This run uses the IHP SG13G2 PDK with a modified .lib file. The gates' delay, capacitance and power values were changed, so the results differ from those of the original IHP SG13G2. The other PDK files (.lef, .gds, wire RC) are unchanged.

===== config.mk =====
export PLATFORM = ihp-sg13g2
export DESIGN_NAME = beam_drive_ctrl
export DESIGN_NICKNAME = d
export VERILOG_FILES = /design/src/rtl/beam_drive_ctrl.sv
export SDC_FILE = /design/constraint.sdc
export NUM_CORES = 1
export LEC_CHECK = 0
export ABC_AREA = 1
export BUFFER_PORTS_ARGS = -buffer_cell sg13g2_buf_2
export CELL_PAD_IN_SITES_DETAIL_PLACEMENT = 1
export CELL_PAD_IN_SITES_GLOBAL_PLACEMENT = 1
export CORE_MARGIN = 18
export CORE_UTILIZATION = 32
export CTS_CLUSTER_SIZE = 4
export DETAILED_ROUTE_END_ITERATION = 8
export LIB_FILES = /design/modified/sg13g2_stdcell_typ_1p20V_25C.lib
export PLACE_DENSITY_LB_ADDON = 0.1
export SETUP_SLACK_MARGIN = 0.15
export SLEW_MARGIN = 20
export SYNTH_ARGS = -nofsm -noshare
export SYNTH_HDL_FRONTEND = slang
export SYNTH_SLANG_ARGS = --single-unit

===== constraint.sdc =====
create_clock -name clk -period 2.2 [get_ports clk]
set_input_delay 0.33 -clock clk [delete_from_list [all_inputs] [get_ports clk]]
set_output_delay 0.33 -clock clk [all_outputs]
set_load 0.01 [all_outputs]

===== src/rtl/beam_drive_ctrl.sv =====
// Wheel stepper sequencer for the beam-following bot: input filtering,
// track/search/lost FSM and an accelerating shared phase counter.
module beam_drive_ctrl #(
    parameter logic [15:0]     DEB_COUNT    = 16'd50000,
    parameter int              STEP_W       = 20,
    parameter logic [STEP_W-1:0] PERIOD_START = 20'd262143,
    parameter logic [STEP_W-1:0] PERIOD_MIN   = 20'd131071,
    parameter logic [STEP_W-1:0] RAMP_DEC     = 20'd1024,
    parameter logic [9:0]      LOST_STEPS   = 10'd512
) (
    input  logic       clk,
    input  logic       reset,
    input  logic       beam_l,
    input  logic       beam_r,
    input  logic       man_l,
    input  logic       man_r,
    output logic       en_l,
    output logic       en_r,
    output logic       dir_l,
    output logic       dir_r,
    output logic [2:0] phase,
    output logic [1:0] state,
    output logic       lost
);

    localparam logic [1:0] IDLE   = 2'd0;
    localparam logic [1:0] TRACK  = 2'd1;
    localparam logic [1:0] SEARCH = 2'd2;
    localparam logic [1:0] LOST   = 2'd3;

    localparam logic [STEP_W-1:0] ONE = 1;

    logic [3:0]        s1;
    logic [3:0]        s2;
    logic [1:0]        flt;
    logic [15:0]       dc [2];
    logic [1:0]        st;
    logic [1:0]        nxt;
    logic              last_l;
    logic [9:0]        steps;
    logic [STEP_W-1:0] cur;
    logic [STEP_W-1:0] cnt;
    logic [STEP_W-1:0] ramp;
    logic              any;
    logic              man;
    logic              restart;
    logic              en_any;
    logic              tick;

    assign state   = st;
    assign any     = |flt;
    assign man     = s2[2] | s2[3];
    assign en_any  = en_l | en_r;
    assign restart = (st == TRACK && nxt == SEARCH) ||
                     (st == SEARCH && nxt == TRACK);
    assign tick    = en_any && (cnt == '0) && !restart;
    // Saturating ramp; subtract only when it cannot pass PERIOD_MIN
    assign ramp    = (cur - PERIOD_MIN >= RAMP_DEC) ? cur - RAMP_DEC
                                                    : PERIOD_MIN;

    always_ff @(posedge clk) begin
        if (reset) begin
            s1    <= '0;
            s2    <= '0;
            flt   <= '0;
            dc[0] <= '0;
            dc[1] <= '0;
        end else begin
            s1 <= {man_r, man_l, beam_r, beam_l};
            s2 <= s1;
            for (int i = 0; i < 2; i++) begin
                if (s2[i] != flt[i]) begin
                    if (dc[i] == DEB_COUNT - 16'd1) begin
                        flt[i] <= ~flt[i];
                        dc[i]  <= '0;
                    end else begin
                        dc[i] <= dc[i] + 16'd1;
                    end
                end else begin
                    dc[i] <= '0;
                end
            end
        end
    end

    always_comb begin
        nxt = st;
        case (st)
            IDLE:    if (any || man) nxt = TRACK;
            TRACK:   if (!any && !man) nxt = SEARCH;
            SEARCH: begin
                if (any || man) nxt = TRACK;
                else if (steps >= LOST_STEPS) nxt = LOST;
            end
            default: if (any || man) nxt = TRACK;
        endcase
    end

    always_ff @(posedge clk) begin
        if (reset) begin
            st     <= IDLE;
            last_l <= 1'b0;
            steps  <= '0;
            en_l   <= 1'b0;
            en_r   <= 1'b0;
            dir_l  <= 1'b1;
            dir_r  <= 1'b1;
            lost   <= 1'b0;
            phase  <= '0;
            cur    <= PERIOD_START;
            cnt    <= PERIOD_START;
        end else begin
            st <= nxt;

            if (st == TRACK && flt == 2'b01) last_l <= 1'b1;
            else if (st == TRACK && flt == 2'b10) last_l <= 1'b0;

            if (st != SEARCH && nxt == SEARCH) steps <= '0;
            else if (st == SEARCH && tick) steps <= steps + 10'd1;

            case (st)
                TRACK: begin
                    en_l  <= flt[0] | s2[2];
                    en_r  <= flt[1] | s2[3];
                    dir_l <= 1'b1;
                    dir_r <= 1'b1;
                    lost  <= 1'b0;
                end
                SEARCH: begin
                    en_l  <= 1'b1;
                    en_r  <= 1'b1;
                    dir_l <= ~last_l;
                    dir_r <= last_l;
                    lost  <= 1'b0;
                end
                LOST: begin
                    en_l  <= 1'b0;
                    en_r  <= 1'b0;
                    dir_l <= 1'b1;
                    dir_r <= 1'b1;
                    lost  <= 1'b1;
                end
                default: begin
                    en_l  <= 1'b0;
                    en_r  <= 1'b0;
                    dir_l <= 1'b1;
                    dir_r <= 1'b1;
                    lost  <= 1'b0;
                end
            endcase

            // Direction reversal or idle motors restart the ramp
            if (restart || !en_any) begin
                cur <= PERIOD_START;
                cnt <= PERIOD_START;
            end else if (tick) begin
                cur   <= ramp;
                cnt   <= ramp;
                phase <= phase + 3'd1;
            end else begin
                cnt <= cnt - ONE;
            end
        end
    end

endmodule


===== ihp-sg13g2_excerpts/config.mk =====
# From ihp-sg13g2/config.mk (excerpt)
# A value set with ?= is a default, which the design's own settings replace.
export DONT_USE_CELLS += \
sg13g2_lgcp_1 \
sg13g2_sighold \
sg13g2_slgcp_1 \
sg13g2_dfrbp_2
export CORE_MARGIN ?= 17.5
export PLACE_DENSITY ?= 0.65
export MIN_ROUTING_LAYER    ?= Metal2
export MAX_ROUTING_LAYER    ?= Metal5

===== ihp-sg13g2_excerpts/tech.lef =====
# From ihp-sg13g2/lef/sg13g2_tech.lef (excerpt)
LAYER Metal2
  TYPE ROUTING ;
  DIRECTION VERTICAL ;
  PITCH 0.48 ;
  WIDTH 0.20 ;
END Metal2
LAYER Metal3
  TYPE ROUTING ;
  DIRECTION HORIZONTAL ;
  PITCH 0.42 ;
  WIDTH 0.20 ;
END Metal3
LAYER Metal4
  TYPE ROUTING ;
  DIRECTION VERTICAL ;
  PITCH 0.48 ;
  WIDTH 0.20 ;
END Metal4
LAYER Metal5
  TYPE ROUTING ;
  DIRECTION HORIZONTAL ;
  PITCH 0.42 ;
  WIDTH 0.20 ;
END Metal5
# From ihp-sg13g2/lef/sg13g2_stdcell.lef (excerpt)
SITE CoreSite
  CLASS CORE ;
  SIZE 0.48 BY 3.78 ;
END CoreSite

===== ihp-sg13g2_excerpts/setRC.tcl =====
# From ihp-sg13g2/setRC.tcl (excerpt)
# Resistance in kohm and capacitance in pF, per um of wire. Final timing uses extracted values instead.
set_layer_rc -layer Metal2 -resistance 2.53519E-03 -capacitance 1.69121E-04
set_layer_rc -layer Metal3 -resistance 1.54329E-03 -capacitance 1.82832E-04
set_layer_rc -layer Metal4 -resistance 6.31424E-04 -capacitance 1.66454E-04
set_layer_rc -layer Metal5 -resistance 6.84051E-04 -capacitance 8.57431E-05
set_wire_rc -signal -resistance 2.07259E-03 -capacitance 1.73072E-04
set_wire_rc -clock -resistance 2.48603E-03 -capacitance 1.44812E-04

===== ihp-sg13g2_excerpts/modified/cells.lib =====
/* modified .lib (not the original values) */
/* Excerpt of the modified library that the flow read. It holds, for a selection of cell families,
   the type with the most instances after synthesis (run 1). Some cells of the worst setup path
   after layout (run 1) are included. Some of that path's arcs have their delay table, with only the
   index points near the path's slews and loads. The other tables are samples, cut to their first
   index points. Other cells, attributes and tables are omitted. */
/* /design/modified/sg13g2_stdcell_typ_1p20V_25C.lib (modified) */
library (sg13g2_stdcell_typ_1p20V_25C) {
  delay_model : table_lookup;
  capacitive_load_unit (1,pf);
  leakage_power_unit : "1pW";
  time_unit : "1ns";
  voltage_unit : "1V";
  input_threshold_pct_fall : 50;
  input_threshold_pct_rise : 50;
  nom_voltage : 1.2;
  output_threshold_pct_fall : 50;
  output_threshold_pct_rise : 50;
  slew_lower_threshold_pct_fall : 20;
  slew_lower_threshold_pct_rise : 20;
  slew_upper_threshold_pct_fall : 80;
  slew_upper_threshold_pct_rise : 80;
  power_lut_template (POWER_7x7ds1) {
    variable_1 : input_transition_time;
    variable_2 : total_output_net_capacitance;
  }
  lu_table_template (TIMING_DELAY_7x7ds1) {
    variable_1 : input_net_transition;
    variable_2 : total_output_net_capacitance;
  }
  power_lut_template (passive_POWER_7x1ds1) {
    variable_1 : input_transition_time;
  }
  cell (sg13g2_a21oi_1) {
    area : 9.072;
    cell_leakage_power : 59.528;
    pin (Y) {
      direction : "output";
      function : "!((A1*A2)+B1)";
      timing () {
        related_pin : "A1";
        timing_sense : negative_unate;
        timing_type : combinational;
        cell_fall (TIMING_DELAY_7x7ds1) {
          index_1 ("0.0186, 0.0966");
          index_2 ("0.001, 0.0234");
          values ( \
            "0.0300103, 0.102051", \
            "0.0521608, 0.133978" \
          );
        }
      }
      internal_power () {
        related_pin : "B1";
        rise_power (POWER_7x7ds1) {
          index_1 ("0.0186, 0.0966, 0.174");
          index_2 ("0.001, 0.0234, 0.039");
          values ( \
            "0.00227092, 0.00272402, 0.00268222", \
            "0.00221073, 0.00247201, 0.00252065", \
            "0.00236667, 0.00239449, 0.00245475" \
          );
        }
      }
    }
    pin (A1) {
      direction : "input";
      capacitance : 0.00265225;
      rise_capacitance : 0.00262761;
      fall_capacitance : 0.00267689;
    }
    pin (A2) {
      direction : "input";
      capacitance : 0.00268355;
      rise_capacitance : 0.00272432;
      fall_capacitance : 0.00264278;
    }
    pin (B1) {
      direction : "input";
      capacitance : 0.0025329;
      rise_capacitance : 0.00259494;
      fall_capacitance : 0.00247086;
    }
  }
  cell (sg13g2_and2_1) {
    area : 9.072;
    cell_leakage_power : 114.216;
    pin (X) {
      direction : "output";
      function : "(A*B)";
      timing () {
        related_pin : "A";
        timing_sense : positive_unate;
        timing_type : combinational;
        cell_rise (TIMING_DELAY_7x7ds1) {
          index_1 ("0.0186, 0.0966, 0.174");
          index_2 ("0.001, 0.0234, 0.039");
          values ( \
            "0.0682864, 0.139134, 0.184149", \
            "0.101442, 0.173292, 0.218228", \
            "0.123199, 0.195901, 0.241069" \
          );
        }
      }
    }
    pin (A) {
      direction : "input";
      capacitance : 0.00310192;
      rise_capacitance : 0.00310413;
      fall_capacitance : 0.0030997;
    }
    pin (B) {
      direction : "input";
      capacitance : 0.00309407;
      rise_capacitance : 0.00315919;
      fall_capacitance : 0.00302894;
    }
  }
  cell (sg13g2_buf_1) {
    area : 7.2576;
    cell_leakage_power : 70.6029;
    pin (X) {
      direction : "output";
      function : "A";
      timing () {
        related_pin : "A";
        timing_sense : positive_unate;
        timing_type : combinational;
        cell_rise (TIMING_DELAY_7x7ds1) {
          index_1 ("0.0186, 0.0966, 0.174, 0.3294, 0.6408");
          index_2 ("0.001, 0.0234, 0.039, 0.0648");
          values ( \
            "0.0288265, 0.0668827, 0.0921568, 0.133875", \
            "0.0481251, 0.0865522, 0.111867, 0.15352", \
            "0.060197, 0.0990518, 0.124319, 0.166042", \
            "0.0770866, 0.117568, 0.142788, 0.184322", \
            "0.0997925, 0.144425, 0.169428, 0.210909" \
          );
        }
      }
    }
    pin (A) {
      direction : "input";
      capacitance : 0.00221812;
      rise_capacitance : 0.00224688;
      fall_capacitance : 0.00218937;
    }
  }
  cell (sg13g2_dfrbpq_1) {
    area : 48.9888;
    cell_leakage_power : 372.677;
    pin (Q) {
      direction : "output";
      function : "IQ";
      timing () {
        related_pin : "CLK";
        timing_sense : non_unate;
        timing_type : rising_edge;
        cell_fall (TIMING_DELAY_7x7ds1) {
          index_1 ("0.0186, 0.0966, 0.174");
          index_2 ("0.001, 0.0234, 0.039");
          values ( \
            "0.132685, 0.179841, 0.209609", \
            "0.165029, 0.212294, 0.242179", \
            "0.186772, 0.234012, 0.263864" \
          );
        }
      }
    }
    pin (CLK) {
      direction : "input";
      capacitance : 0.00290816;
      rise_capacitance : 0.00311782;
      fall_capacitance : 0.00266357;
      internal_power () {
        rise_power (passive_POWER_7x1ds1) {
          index_1 ("0.0186, 0.0966");
          values ( \
            "0.00673855, 0.0065029" \
          );
        }
      }
    }
    pin (D) {
      direction : "input";
      capacitance : 0.0014906;
      rise_capacitance : 0.00148001;
      fall_capacitance : 0.00150121;
    }
    pin (RESET_B) {
      direction : "input";
      capacitance : 0.00534099;
      rise_capacitance : 0.00535142;
      fall_capacitance : 0.0053323;
    }
    ff (IQ,IQN) {
      clear : "RESET_B'";
      clocked_on : "CLK";
      next_state : "D";
    }
  }
  cell (sg13g2_inv_1) {
    area : 5.4432;
    cell_leakage_power : 45.3623;
    pin (Y) {
      direction : "output";
      function : "!(A)";
      timing () {
        related_pin : "A";
        timing_sense : negative_unate;
        timing_type : combinational;
        cell_rise (TIMING_DELAY_7x7ds1) {
          index_1 ("0.0186, 0.0966, 0.174");
          index_2 ("0.001, 0.0234");
          values ( \
            "0.0152179, 0.0628237", \
            "0.0294767, 0.0942605", \
            "0.0365999, 0.119162" \
          );
        }
      }
    }
    pin (A) {
      direction : "input";
      capacitance : 0.00298215;
      rise_capacitance : 0.00303597;
      fall_capacitance : 0.00292834;
    }
  }
  cell (sg13g2_nand2_1) {
    area : 7.2576;
    cell_leakage_power : 43.8726;
    pin (Y) {
      direction : "output";
      function : "!(A*B)";
    }
    pin (A) {
      direction : "input";
      capacitance : 0.00277049;
      rise_capacitance : 0.00281053;
      fall_capacitance : 0.00273045;
    }
    pin (B) {
      direction : "input";
      capacitance : 0.002859;
      rise_capacitance : 0.00297219;
      fall_capacitance : 0.00274579;
    }
  }
  cell (sg13g2_nand3_1) {
    area : 9.072;
    pin (Y) {
      direction : "output";
      function : "!(A*B*C)";
      timing () {
        related_pin : "A";
        timing_sense : negative_unate;
        timing_type : combinational;
        cell_fall (TIMING_DELAY_7x7ds1) {
          index_1 ("0.0966, 0.174");
          index_2 ("0.001, 0.0234, 0.039, 0.0648");
          values ( \
            "0.0666438, 0.208398, 0.298247, 0.446061", \
            "0.0822079, 0.242236, 0.333863, 0.481954" \
          );
        }
      }
    }
    pin (A) {
      direction : "input";
      capacitance : 0.00276458;
      rise_capacitance : 0.00279911;
      fall_capacitance : 0.00273005;
    }
    pin (B) {
      direction : "input";
      capacitance : 0.00288911;
      rise_capacitance : 0.00299031;
      fall_capacitance : 0.00278791;
    }
    pin (C) {
      direction : "input";
      capacitance : 0.00286;
      rise_capacitance : 0.00297624;
      fall_capacitance : 0.00274377;
    }
  }
  cell (sg13g2_nor2_1) {
    area : 7.2576;
    cell_leakage_power : 47.2664;
    pin (Y) {
      direction : "output";
      function : "!(A+B)";
      internal_power () {
        related_pin : "B";
        rise_power (POWER_7x7ds1) {
          index_1 ("0.0186, 0.0966, 0.174");
          index_2 ("0.001, 0.0234, 0.039");
          values ( \
            "0.00171762, 0.00203889, 0.00204082", \
            "0.00165348, 0.00184412, 0.00187143", \
            "0.00177197, 0.00182711, 0.00184175" \
          );
        }
      }
    }
    pin (A) {
      direction : "input";
      capacitance : 0.00361841;
      rise_capacitance : 0.00358449;
      fall_capacitance : 0.00365232;
    }
    pin (B) {
      direction : "input";
      capacitance : 0.00347368;
      rise_capacitance : 0.0035614;
      fall_capacitance : 0.00338595;
    }
  }
  cell (sg13g2_nor2_2) {
    area : 10.8864;
    pin (Y) {
      direction : "output";
      function : "!(A+B)";
      timing () {
        related_pin : "A";
        timing_sense : negative_unate;
        timing_type : combinational;
        cell_rise (TIMING_DELAY_7x7ds1) {
          index_1 ("0.0186, 0.0966");
          index_2 ("0.001, 0.0234");
          values ( \
            "0.029152, 0.0785902", \
            "0.0464188, 0.101305" \
          );
        }
      }
    }
    pin (A) {
      direction : "input";
      capacitance : 0.00690595;
      rise_capacitance : 0.00685154;
      fall_capacitance : 0.00696036;
    }
    pin (B) {
      direction : "input";
      capacitance : 0.00666914;
      rise_capacitance : 0.00684383;
      fall_capacitance : 0.00649444;
    }
  }
  cell (sg13g2_nor3_1) {
    area : 9.072;
    pin (Y) {
      direction : "output";
      function : "!(A+B+C)";
      timing () {
        related_pin : "B";
        timing_sense : negative_unate;
        timing_type : combinational;
        cell_rise (TIMING_DELAY_7x7ds1) {
          index_1 ("0.0186, 0.0966");
          index_2 ("0.001, 0.0234");
          values ( \
            "0.0527833, 0.199922", \
            "0.0713973, 0.221182" \
          );
        }
      }
    }
    pin (A) {
      direction : "input";
      capacitance : 0.00358307;
      rise_capacitance : 0.00353445;
      fall_capacitance : 0.00363167;
    }
    pin (B) {
      direction : "input";
      capacitance : 0.00359649;
      rise_capacitance : 0.00358505;
      fall_capacitance : 0.00360794;
    }
    pin (C) {
      direction : "input";
      capacitance : 0.00344952;
      rise_capacitance : 0.00354165;
      fall_capacitance : 0.00335739;
    }
  }
  cell (sg13g2_nor3_2) {
    area : 16.3296;
    pin (Y) {
      direction : "output";
      function : "!(A+B+C)";
      timing () {
        related_pin : "C";
        timing_sense : negative_unate;
        timing_type : combinational;
        cell_rise (TIMING_DELAY_7x7ds1) {
          index_1 ("0.0186, 0.0966, 0.174, 0.3294");
          index_2 ("0.001, 0.0468");
          values ( \
            "0.0342604, 0.187609", \
            "0.0514503, 0.209301", \
            "0.0620054, 0.231952", \
            "0.0765071, 0.275878" \
          );
        }
      }
    }
    pin (A) {
      direction : "input";
      capacitance : 0.00685403;
      rise_capacitance : 0.00677575;
      fall_capacitance : 0.00693231;
    }
    pin (B) {
      direction : "input";
      capacitance : 0.00684464;
      rise_capacitance : 0.00684268;
      fall_capacitance : 0.00684659;
    }
    pin (C) {
      direction : "input";
      capacitance : 0.0066305;
      rise_capacitance : 0.00683435;
      fall_capacitance : 0.00642664;
    }
  }
  cell (sg13g2_o21ai_1) {
    area : 9.072;
    cell_leakage_power : 77.2504;
    pin (Y) {
      direction : "output";
      function : "!((A1+A2)*B1)";
      timing () {
        related_pin : "A1";
        timing_sense : negative_unate;
        timing_type : combinational;
        cell_rise (TIMING_DELAY_7x7ds1) {
          index_1 ("0.0186, 0.0966, 0.174");
          index_2 ("0.001, 0.0234");
          values ( \
            "0.0501311, 0.16772", \
            "0.0715112, 0.192024", \
            "0.085413, 0.212824" \
          );
        }
      }
    }
    pin (A1) {
      direction : "input";
      capacitance : 0.00374242;
      rise_capacitance : 0.00384524;
      fall_capacitance : 0.0036396;
    }
    pin (A2) {
      direction : "input";
      capacitance : 0.00370807;
      rise_capacitance : 0.00391557;
      fall_capacitance : 0.00350056;
    }
    pin (B1) {
      direction : "input";
      capacitance : 0.00356269;
      rise_capacitance : 0.00366258;
      fall_capacitance : 0.0034628;
    }
  }
  cell (sg13g2_or3_1) {
    area : 12.7008;
    cell_leakage_power : 87.7846;
    pin (X) {
      direction : "output";
      function : "(A+B+C)";
      timing () {
        related_pin : "A";
        timing_sense : positive_unate;
        timing_type : combinational;
        cell_rise (TIMING_DELAY_7x7ds1) {
          index_1 ("0.0186, 0.0966, 0.174");
          index_2 ("0.001, 0.0234");
          values ( \
            "0.0471262, 0.0965038", \
            "0.0769727, 0.126638", \
            "0.0972645, 0.147727" \
          );
        }
      }
    }
    pin (A) {
      direction : "input";
      capacitance : 0.00238669;
      rise_capacitance : 0.00239643;
      fall_capacitance : 0.00237697;
    }
    pin (B) {
      direction : "input";
      capacitance : 0.00232542;
      rise_capacitance : 0.00235923;
      fall_capacitance : 0.00229161;
    }
    pin (C) {
      direction : "input";
      capacitance : 0.00221083;
      rise_capacitance : 0.00229944;
      fall_capacitance : 0.00212224;
    }
  }
  cell (sg13g2_tiehi) {
    area : 7.2576;
    cell_leakage_power : 38.9043;
    pin (L_HI) {
      direction : "output";
      function : "1";
    }
  }
  cell (sg13g2_xnor2_1) {
    area : 14.5152;
    cell_leakage_power : 81.8021;
    pin (Y) {
      direction : "output";
      function : "!(A^B)";
      timing () {
        related_pin : "A";
        timing_sense : non_unate;
        timing_type : combinational;
        cell_rise (TIMING_DELAY_7x7ds1) {
          index_1 ("0.0186, 0.0966, 0.174");
          index_2 ("0.001, 0.0234");
          values ( \
            "0.0331816, 0.113713", \
            "0.0499821, 0.133336", \
            "0.0604188, 0.150284" \
          );
        }
      }
    }
    pin (A) {
      direction : "input";
      capacitance : 0.00567801;
      rise_capacitance : 0.00571153;
      fall_capacitance : 0.00564449;
    }
    pin (B) {
      direction : "input";
      capacitance : 0.00513919;
      rise_capacitance : 0.00516071;
      fall_capacitance : 0.00511768;
    }
  }
}

(results with the modified .lib)
# Use of the excerpt's cells after synthesis (run 1)
# lib_cell count total_area_um2
set synth_cell_usage {}
lappend synth_cell_usage {dfrbpq_1 103 5045.8}
lappend synth_cell_usage {nor2_1 93 675.0}
lappend synth_cell_usage {inv_1 69 375.6}
lappend synth_cell_usage {a21oi_1 56 508.0}
lappend synth_cell_usage {nor3_1 44 399.2}
lappend synth_cell_usage {nand2_1 26 188.7}
lappend synth_cell_usage {xnor2_1 25 362.9}
lappend synth_cell_usage {o21ai_1 24 217.7}
lappend synth_cell_usage {buf_1 13 94.3}
lappend synth_cell_usage {nor3_2 8 130.6}
lappend synth_cell_usage {nand3_1 8 72.6}
lappend synth_cell_usage {nor2_2 3 32.7}
lappend synth_cell_usage {and2_1 2 18.1}
lappend synth_cell_usage {or3_1 1 12.7}
lappend synth_cell_usage {tiehi 1 7.3}
lappend synth_cell_usage {{types not in the excerpt (11)} 71 798.3}
lappend synth_cell_usage {{all cells} 547 8939.5}

# Slew, load and delay along the final worst setup path (run 1)
# Extracted parasitics: loads include the wires, and delays are computed at the effective capacitance, not at the whole load.
dict set report layout_path_start {
  kind {reg2reg}
  launch_clk_at_ns 0.1594
}
# lib_cell arc edges wire_delay_in_ns in_slew_ns load_cap_pF cell_delay_ns t_out_ns
set layout_arcs {}
lappend layout_arcs {dfrbpq_1 {CLK to Q} {rise to fall} 0.0000 0.0153 0.0173 0.1656 0.3250}
lappend layout_arcs {nor2_2 {A to Y} {fall to rise} 0.0001 0.0525 0.0167 0.0728 0.3978}
lappend layout_arcs {nand2_2 {A to Y} {rise to fall} 0.0002 0.0638 0.0177 0.0777 0.4757}
lappend layout_arcs {nor3_2 {C to Y} {fall to rise} 0.0001 0.0660 0.0201 0.1096 0.5855}
lappend layout_arcs {nand3_1 {A to Y} {rise to fall} 0.0002 0.1176 0.0225 0.2113 0.7970}
lappend layout_arcs {nor3_2 {C to Y} {fall to rise} 0.0004 0.2028 0.0252 0.1572 0.9545}
lappend layout_arcs {nand3_1 {A to Y} {rise to fall} 0.0006 0.1520 0.0274 0.2559 1.2110}
lappend layout_arcs {nor3_2 {C to Y} {fall to rise} 0.0004 0.2390 0.0361 0.2073 1.4187}
lappend layout_arcs {buf_1 {A to X} {rise to rise} 0.0002 0.2048 0.0134 0.0852 1.5041}
lappend layout_arcs {buf_1 {A to X} {rise to rise} 0.0001 0.0386 0.0354 0.0912 1.5955}
lappend layout_arcs {a21oi_1 {A1 to Y} {rise to fall} 0.0002 0.0869 0.0076 0.0731 1.6688}
lappend layout_arcs {nor3_1 {B to Y} {fall to rise} 0.0001 0.0540 0.0027 0.0722 1.7411}
dict set report layout_capture {
  t_arrival_ns 1.7411
  required_time_ns 2.2510
  slack_ns 0.5099
}

(results with the modified .lib)
==> results.md, run 1 <==
* Max-fanout violation count at 1
* CTS tree: built
* Accumulated negative setup slack at 0 ns
* Area of the core at roughly 27000 µm²
* First-pass GRT wire length at 23.54 mm
* Overall die area at 41270 µm²
* Overall overflow remaining after global route at 0
* Setup CP Type: reg -> reg
* Residual DRC at 0
* Worst Max-Slew Pin Slew at 0.2604 ns
* Final count of pins violating max slew at 0
* Number of placement rows at 43
* Power per cell area at 266.6 nW/µm²
* Die width at between 200 and 250 µm
* Startpoint Class: register
* Most used cells in the layout excluding fill and tap cells: 103 x dfrbpq_1, 103 x tiehi, 93 x nor2_1, 78 x inv_1, 56 x a21oi_1
* Gp weighted congestion at 0.4732
* Max clock buf depth at 2
* Sequential share of the synthesized area at 56.44%
* Final Util at 38.93%
* Share of total power in the clock network at between 40 and 50%
* Classification of the worst-slack hold path: reg -> reg
* Portion of total power attributed to sequential cells at 53.5%
* Internal power at 2189 µW
* Combined global-route utilization of all metal layers at 4.870%
* Routed length per placed instance at 20.17 µm
* Y dimension of the die at about 200 µm
* DP Wirelength at about 11 mm
* Post-synthesis register bit count at 103
* Slew Limit Headroom at 89.61%
* Minimum setup slack after placement at 0.4916 ns
* Average vias per placed instance at 5.103
* Max-cap viol count at 0
* Deepest level of the CTS H-tree at 4
* Count of instances resized after the clock tree is built at 0
* Number of nets with antenna violations after routing at 0
* Portion of total power attributed to combinational logic at 2.2%
* Arrival time worst endpoint at 1.74 ns
* Signed area change from the synthesized netlist to the final layout at 17.90%
* Total I/O pin count at 16
* Count of distinct cell types in the synthesized netlist at 26
* Mean instance size in the synthesized netlist at 16.34 µm²
* Antenna violations before repair at 0
* Worst endpoint required time at approximately 2.3 ns
* Clock network latency to the later pin of the worst-skew pair at 0.16 ns
* IO buf count at 15
* Layout cell share with drive strength beyond 1 at 7.091%
* Worst voltage drop across the vdd grid at 2.402 mV
* Final Hold Vio Count at 0
* Pin count of the biggest net entering global routing at 17
* First DRT Iteration DRCs at about 160
* Final cycle utilization of the critical path at 76.82%
* Vias in the first global route at 3888
* Number of synthesis warnings at 1
* Storage element area at 5046 µm²
* Number of sinks driven by the clock tree at just over 100
* N_taps at 0
* Leakage dissipation at 0.6770 µW
* Cell count of the worst reg-to-reg path at 11
* Overall power after layout at about 2800 µW
* Number of cells in the finished layout apart from fillers at 691
* Setup repair after global routing missed its margin: false
* Shortest clock period the worst path allows after layout at 1.690 ns
* Total detailed-routing wirelength at 13.94 mm
* Maximum fanout encountered on the critical timing path at 8
* Area of the multi-input gates at 3284 µm²
* Element type at the critical path end: register
* Post-CTS setup repair buffer count at 0
* Total standard cell area after synthesis at roughly 8900 µm²
* # fillers at 1925
* Clock transition at the registers of the reported paths at 0.02 ns
* Number of diodes at 0
* Final setup viols at 0
* Effective utilization at floorplan at 33.02%
* Clock root buffer master: buf_8
* Switching power share of the total at 22.08%
* Power spent charging and discharging nets at ~620 µW
* Maximum clock rate at 591.7 MHz
* Number of nets in the layout at 690
* Placed Cells incl. Taps at between 600 and 700
* Iteration count of the initial detailed-routing pass at 4
* Result of the run: complete, but fails checks
* Number of instances in the synthesized netlist at 547
* Violations in the final reports: fanout limit
* Number of buffers added by the clock tree synthesis step at 17
* Via Count at 3526
* Hold Path Cell Cnt at 1
* Maximum clock skew at final layout at roughly 0.0031 ns
* Hold-fix buffer count after cts at 0
* Final worst-path setup slack at 0.5099 ns
## cells in the mapped netlist
cell type | count | area, µm²
dfrbpq_1 | 103 | 5046
nand2_2 | 6 | 65.32
buf_1 | 13 | 94.35
nand3b_1 | 2 | 25.40
nor4_1 | 5 | 54.43
nand2_1 | 26 | 188.7
nand3_1 | 8 | 72.58
xnor2_1 | 25 | 362.9
xor2_1 | 9 | 130.6
nor3_1 | 44 | 399.2
nor2_1 | 93 | 675.0
nor2b_1 | 21 | 190.5
inv_1 | 69 | 375.6
a22oi_1 | 1 | 10.85
buf_8 | 4 | 94.35
or3_1 | 1 | 12.70
buf_4 | 2 | 29.03
nor3_2 | 8 | 130.6
tiehi | 1 | 7.258
nor2_2 | 3 | 32.66
and2_1 | 2 | 18.14
buf_2 | 1 | 9.072
o21ai_1 | 24 | 217.7
nand4_1 | 4 | 43.55
a21oi_1 | 56 | 508.0
nand2b_1 | 16 | 145.2
## through the flow
stage               hold WS [ns]  area (µm²)
finish                    0.2110       10540
global placement          0.2060        9742
floorplan                 0.2039        9680
CTS                       0.2115       10540
detailed placement        0.2078        9742
global route              0.2163       10540
## power groups by stage
stage / clock network, µW / registers (µW) / logic, µW
final: 1250 / 1500 / 61.4
after global routing: 1360 / 1500 / 73.2
after CTS: 1290 / 1500 / 60.5
after detailed placement: 0 / 1510 / 60.3
after global placement: 0 / 1510 / 59.4
after floorplan: 0 / 1510 / 43.5
## metal layers
layer / wire [µm] / track usage, %
Metal5: 0 / 0
Metal4: 41 / 0
Metal3: 5682 / 7.194
Metal2: 8216 / 12.95
## final timing paths
kind	startpoint	to	slack (ns)
worst max register to register	cnt[0]	steps[5]	0.51
worst max-delay path	cnt[0]	steps[5]	0.51
worst min-delay path	s1[3]	s2[3]	0.21
worst min register to register	s1[3]	s2[3]	0.21
## logic make-up after synthesis
kind of cell | Yosys count | synth area share, %
AOI/OAI and AO/OA | 81 | 8.240
other | 1 | 0.08119
buffers and inverters | 89 | 6.738
xor gates and xnor gates | 34 | 5.521
DFF | 103 | 56.44
and+or+nand+nor | 239 | 22.98
## layout make-up
type	instances	share of cell area, %
Clock buffer	17	7.110
Clock inverter	9	0.4648
Inverter	69	3.563
Multi-Input combinational cell	354	31.16
Sequential cell	103	47.87
Tie cell	103	7.092
Timing Repair Buffer	36	2.737
## registers in the layout, indices dropped and copies added, names as in the netlist
| signal | flops |
|---|---|
| s2 | 4 |
| lost | 1 |
| en_r | 1 |
| steps | 10 |
| dc | 32 |
| last_l | 1 |
| dir_r | 1 |
| s1 | 4 |
| dir_l | 1 |
| en_l | 1 |
| flt | 2 |
| cur | 20 |
| cnt | 20 |
| phase | 3 |
| state | 2 |
## critical path, stage by stage, from the launching register on
cell      delay (ns)
dfrbpq_1        0.17
nor2_2          0.07
nand2_2         0.08
nor3_2          0.11
nand3_1         0.21
nor3_2          0.16
nand3_1         0.26
nor3_2          0.21
buf_1           0.09
buf_1           0.09
a21oi_1         0.07
nor3_1          0.07
Power figures use the tool's default switching activity.
==> run 2, diff against run 1 <==
==> constraint.sdc (replaced) <==
create_clock -name clk -period 1.75 [get_ports clk]
set_input_delay 0.2625 -clock clk [delete_from_list [all_inputs] [get_ports clk]]
set_output_delay 0.2625 -clock clk [all_outputs]
set_load 0.01 [all_outputs]
(results with the modified .lib)
==> results.md, run 2 (synthesized netlist as in run 1, its figures left out) <==
* Maximum fanout encountered on the critical timing path at 4
* Max clock buf depth at 2
* Clock network latency to the later pin of the worst-skew pair at 0.16 ns
* Area of the multi-input gates at 3284 µm²
* Post-CTS setup repair buffer count at 0
* First DRT Iteration DRCs at 119
* Number of diodes at 0
* Iteration count of the initial detailed-routing pass at 4
* Number of placement rows at 43
* Worst voltage drop across the vdd grid at 7.161 mV
* Portion of total power attributed to sequential cells at 53.5%
* Routed length per placed instance at 20.06 µm
* Count of instances resized after the clock tree is built at 0
* Accumulated negative setup slack at 0 ns
* Vias in the first global route at 4012
* Number of nets with antenna violations after routing at 0
* Die width at 203.1 µm
* Effective utilization at floorplan at 33.02%
* Share of total power in the clock network at 44.3%
* IO buf count at 15
* CTS tree: built
* N_taps at 0
* Shortest clock period the worst path allows after layout at 1.357 ns
* Top Registers: dc (32), cnt (20), cur (20)
* Setup repair after global routing missed its margin: false
* Clock transition at the registers of the reported paths at 0.02 ns
* Switching power share of the total at 22.06%
* Final count of pins violating max slew at 0
* Gp weighted congestion at 0.4750
* Critical Path Max Stage Delay at 0.17 ns
* Total detailed-routing wirelength at 13.94 mm
* Overall die area at 41270 µm²
* Classification of the worst-slack hold path: in -> reg
* Internal power at 2752 µW
* Most used cells in the layout excluding fill and tap cells: 103 x dfrbpq_1, 103 x tiehi, 93 x nor2_1, 78 x inv_1, 56 x a21oi_1
* DP Wirelength at 10.79 mm
* Storage element area at between 5000 and 6000 µm²
* Placed Cells incl. Taps at 666
* Number of flip-flops under the largest register name at 32
* Antenna violations before repair at 0
* Number of nets in the layout at 694
* Element type at the critical path end: register
* Number of cells in the finished layout apart from fillers at 695
* Leakage dissipation at 0.6739 µW
* Final cycle utilization of the critical path at 77.55%
* First-pass GRT wire length at 23.76 mm
* Worst path top cell family by delay: simple AND/OR/NAND/NOR gates
* Total I/O pin count at 16
* Worst endpoint required time at 1.81 ns
* Average vias per placed instance at 5.122
* Setup CP Type: reg -> reg
* Number of buffers added by the clock tree synthesis step at 17
* Arrival time worst endpoint at 1.42 ns
* Register name with the most flops: dc
* CP Cell Sequence: nand2_2 > nor3_2 > nand2_1 > nor2_1 > nand2_2 > nor3_2 > nand2_1 > nor2_1 > nand2_1 > nor3_1 > xnor2_1 > nor2_1
* Count of buffering cells on the critical path with inverters included at 0
* Power spent charging and discharging nets at 778.9 µW
* Power per cell area at 334.0 nW/µm²
* Overall overflow remaining after global route at 0
* Deepest level of the CTS H-tree at 4
* Layout cell share with drive strength beyond 1 at 7.338%
* Area of the core at 27070 µm²
* Maximum clock skew at final layout at 0.004586 ns
* Max-cap viol count at 0
* Startpoint Class: register
* Final Util at 39.05%
* Overall power after layout at 3532 µW
* Max-fanout violation count at 1
* Violations in the final reports: fanout limit
* Clock root buffer master: buf_8
* Via Count at around 3600
* Y dimension of the die at 203.1 µm
* Maximum clock rate at 736.9 MHz
* # fillers at 1942
* Max stage delay cell, worst path: dfrbpq_1
* Residual DRC at 0
* Combined global-route utilization of all metal layers at 4.938%
* Slew Limit Headroom at ~90%
* Signed area change from the synthesized netlist to the final layout at 18.27%
* Hold-fix buffer count after cts at 0
* Final Hold Vio Count at 0
* Final setup viols at 0
* Pin count of the biggest net entering global routing at 17
* Worst Max-Slew Pin Slew at 0.2592 ns
* Number of sinks driven by the clock tree at 103
* Result of the run: complete, but fails checks
* Portion of total power attributed to combinational logic at 2.2%
run 2: cell types whose count changed in the layout (fill, tap and decap cells not counted), sizes merged:
cell,delta
buf,+4
run 2: power by group through the flow:
stage          combinational (µW)  sequential [µW]  clock, µW
2_1_floorplan                54.7             1900          0
3_3_place_gp                 74.8             1900          0
3_5_place_dp                 75.8             1900          0
4_1_cts                      76.1             1890       1630
5_1_grt                      91.8             1890       1710
6_report                     76.9             1890       1560
run 2: layer usage:
| layer | track usage (%) | up-vias | wire length, µm |
|---|---|---|---|
| Metal5 | 0 | - | 0 |
| Metal4 | 0 | 0 | 56 |
| Metal3 | 7.550 | 12 | 5848 |
| Metal2 | 12.80 | 1518 | 8038 |
| Metal1 | - | 2030 | - |
run 2: worst register-to-register path, stage by stage, from the launching register on:
cell and delay [ns]:
dfrbpq_1 0.17, nand2_2 0.07, nor3_2 0.11, nand2_1 0.09, nor2_1 0.11, nand2_2 0.09
nor3_2 0.09, nand2_1 0.10, nor2_1 0.10, nand2_1 0.11, nor3_1 0.13, xnor2_1 0.07
nor2_1 0.03
run 2: worst paths after layout:
check / slack (ns) / to / cells past startpoint / start
worst min-delay path: 0.21 / s1[1] / 2 / beam_r
worst max-delay path: 0.39 / dc[1][15] / 12 / dc[1][0]
worst min register to register: 0.21 / s2[2] / 1 / s1[2]
worst max register to register: 0.39 / dc[1][15] / 12 / dc[1][0]
run 2: area by class of cell:
cell class                 instances  share of cell area, %
timing repair buffer              40                  3.038
clock buffer                      17                  7.088
sequential                       103                  47.73
clock inverter                     9                 0.4634
multi-input combinational        354                  31.06
inverter                          69                  3.552
tie                              103                  7.071
run 2: metrics by stage:
stage | area [µm²] | hold WS (ns) | setup WS, ns
after floorplan | 9680 | 0.2039 | 0.5725
after global placement | 9751 | 0.2049 | 0.3625
after detailed placement | 9751 | 0.2084 | 0.3056
after CTS | 10550 | 0.1957 | 0.2957
after global routing | 10570 | 0.1908 | 0.1991
final | 10570 | 0.2096 | 0.3929
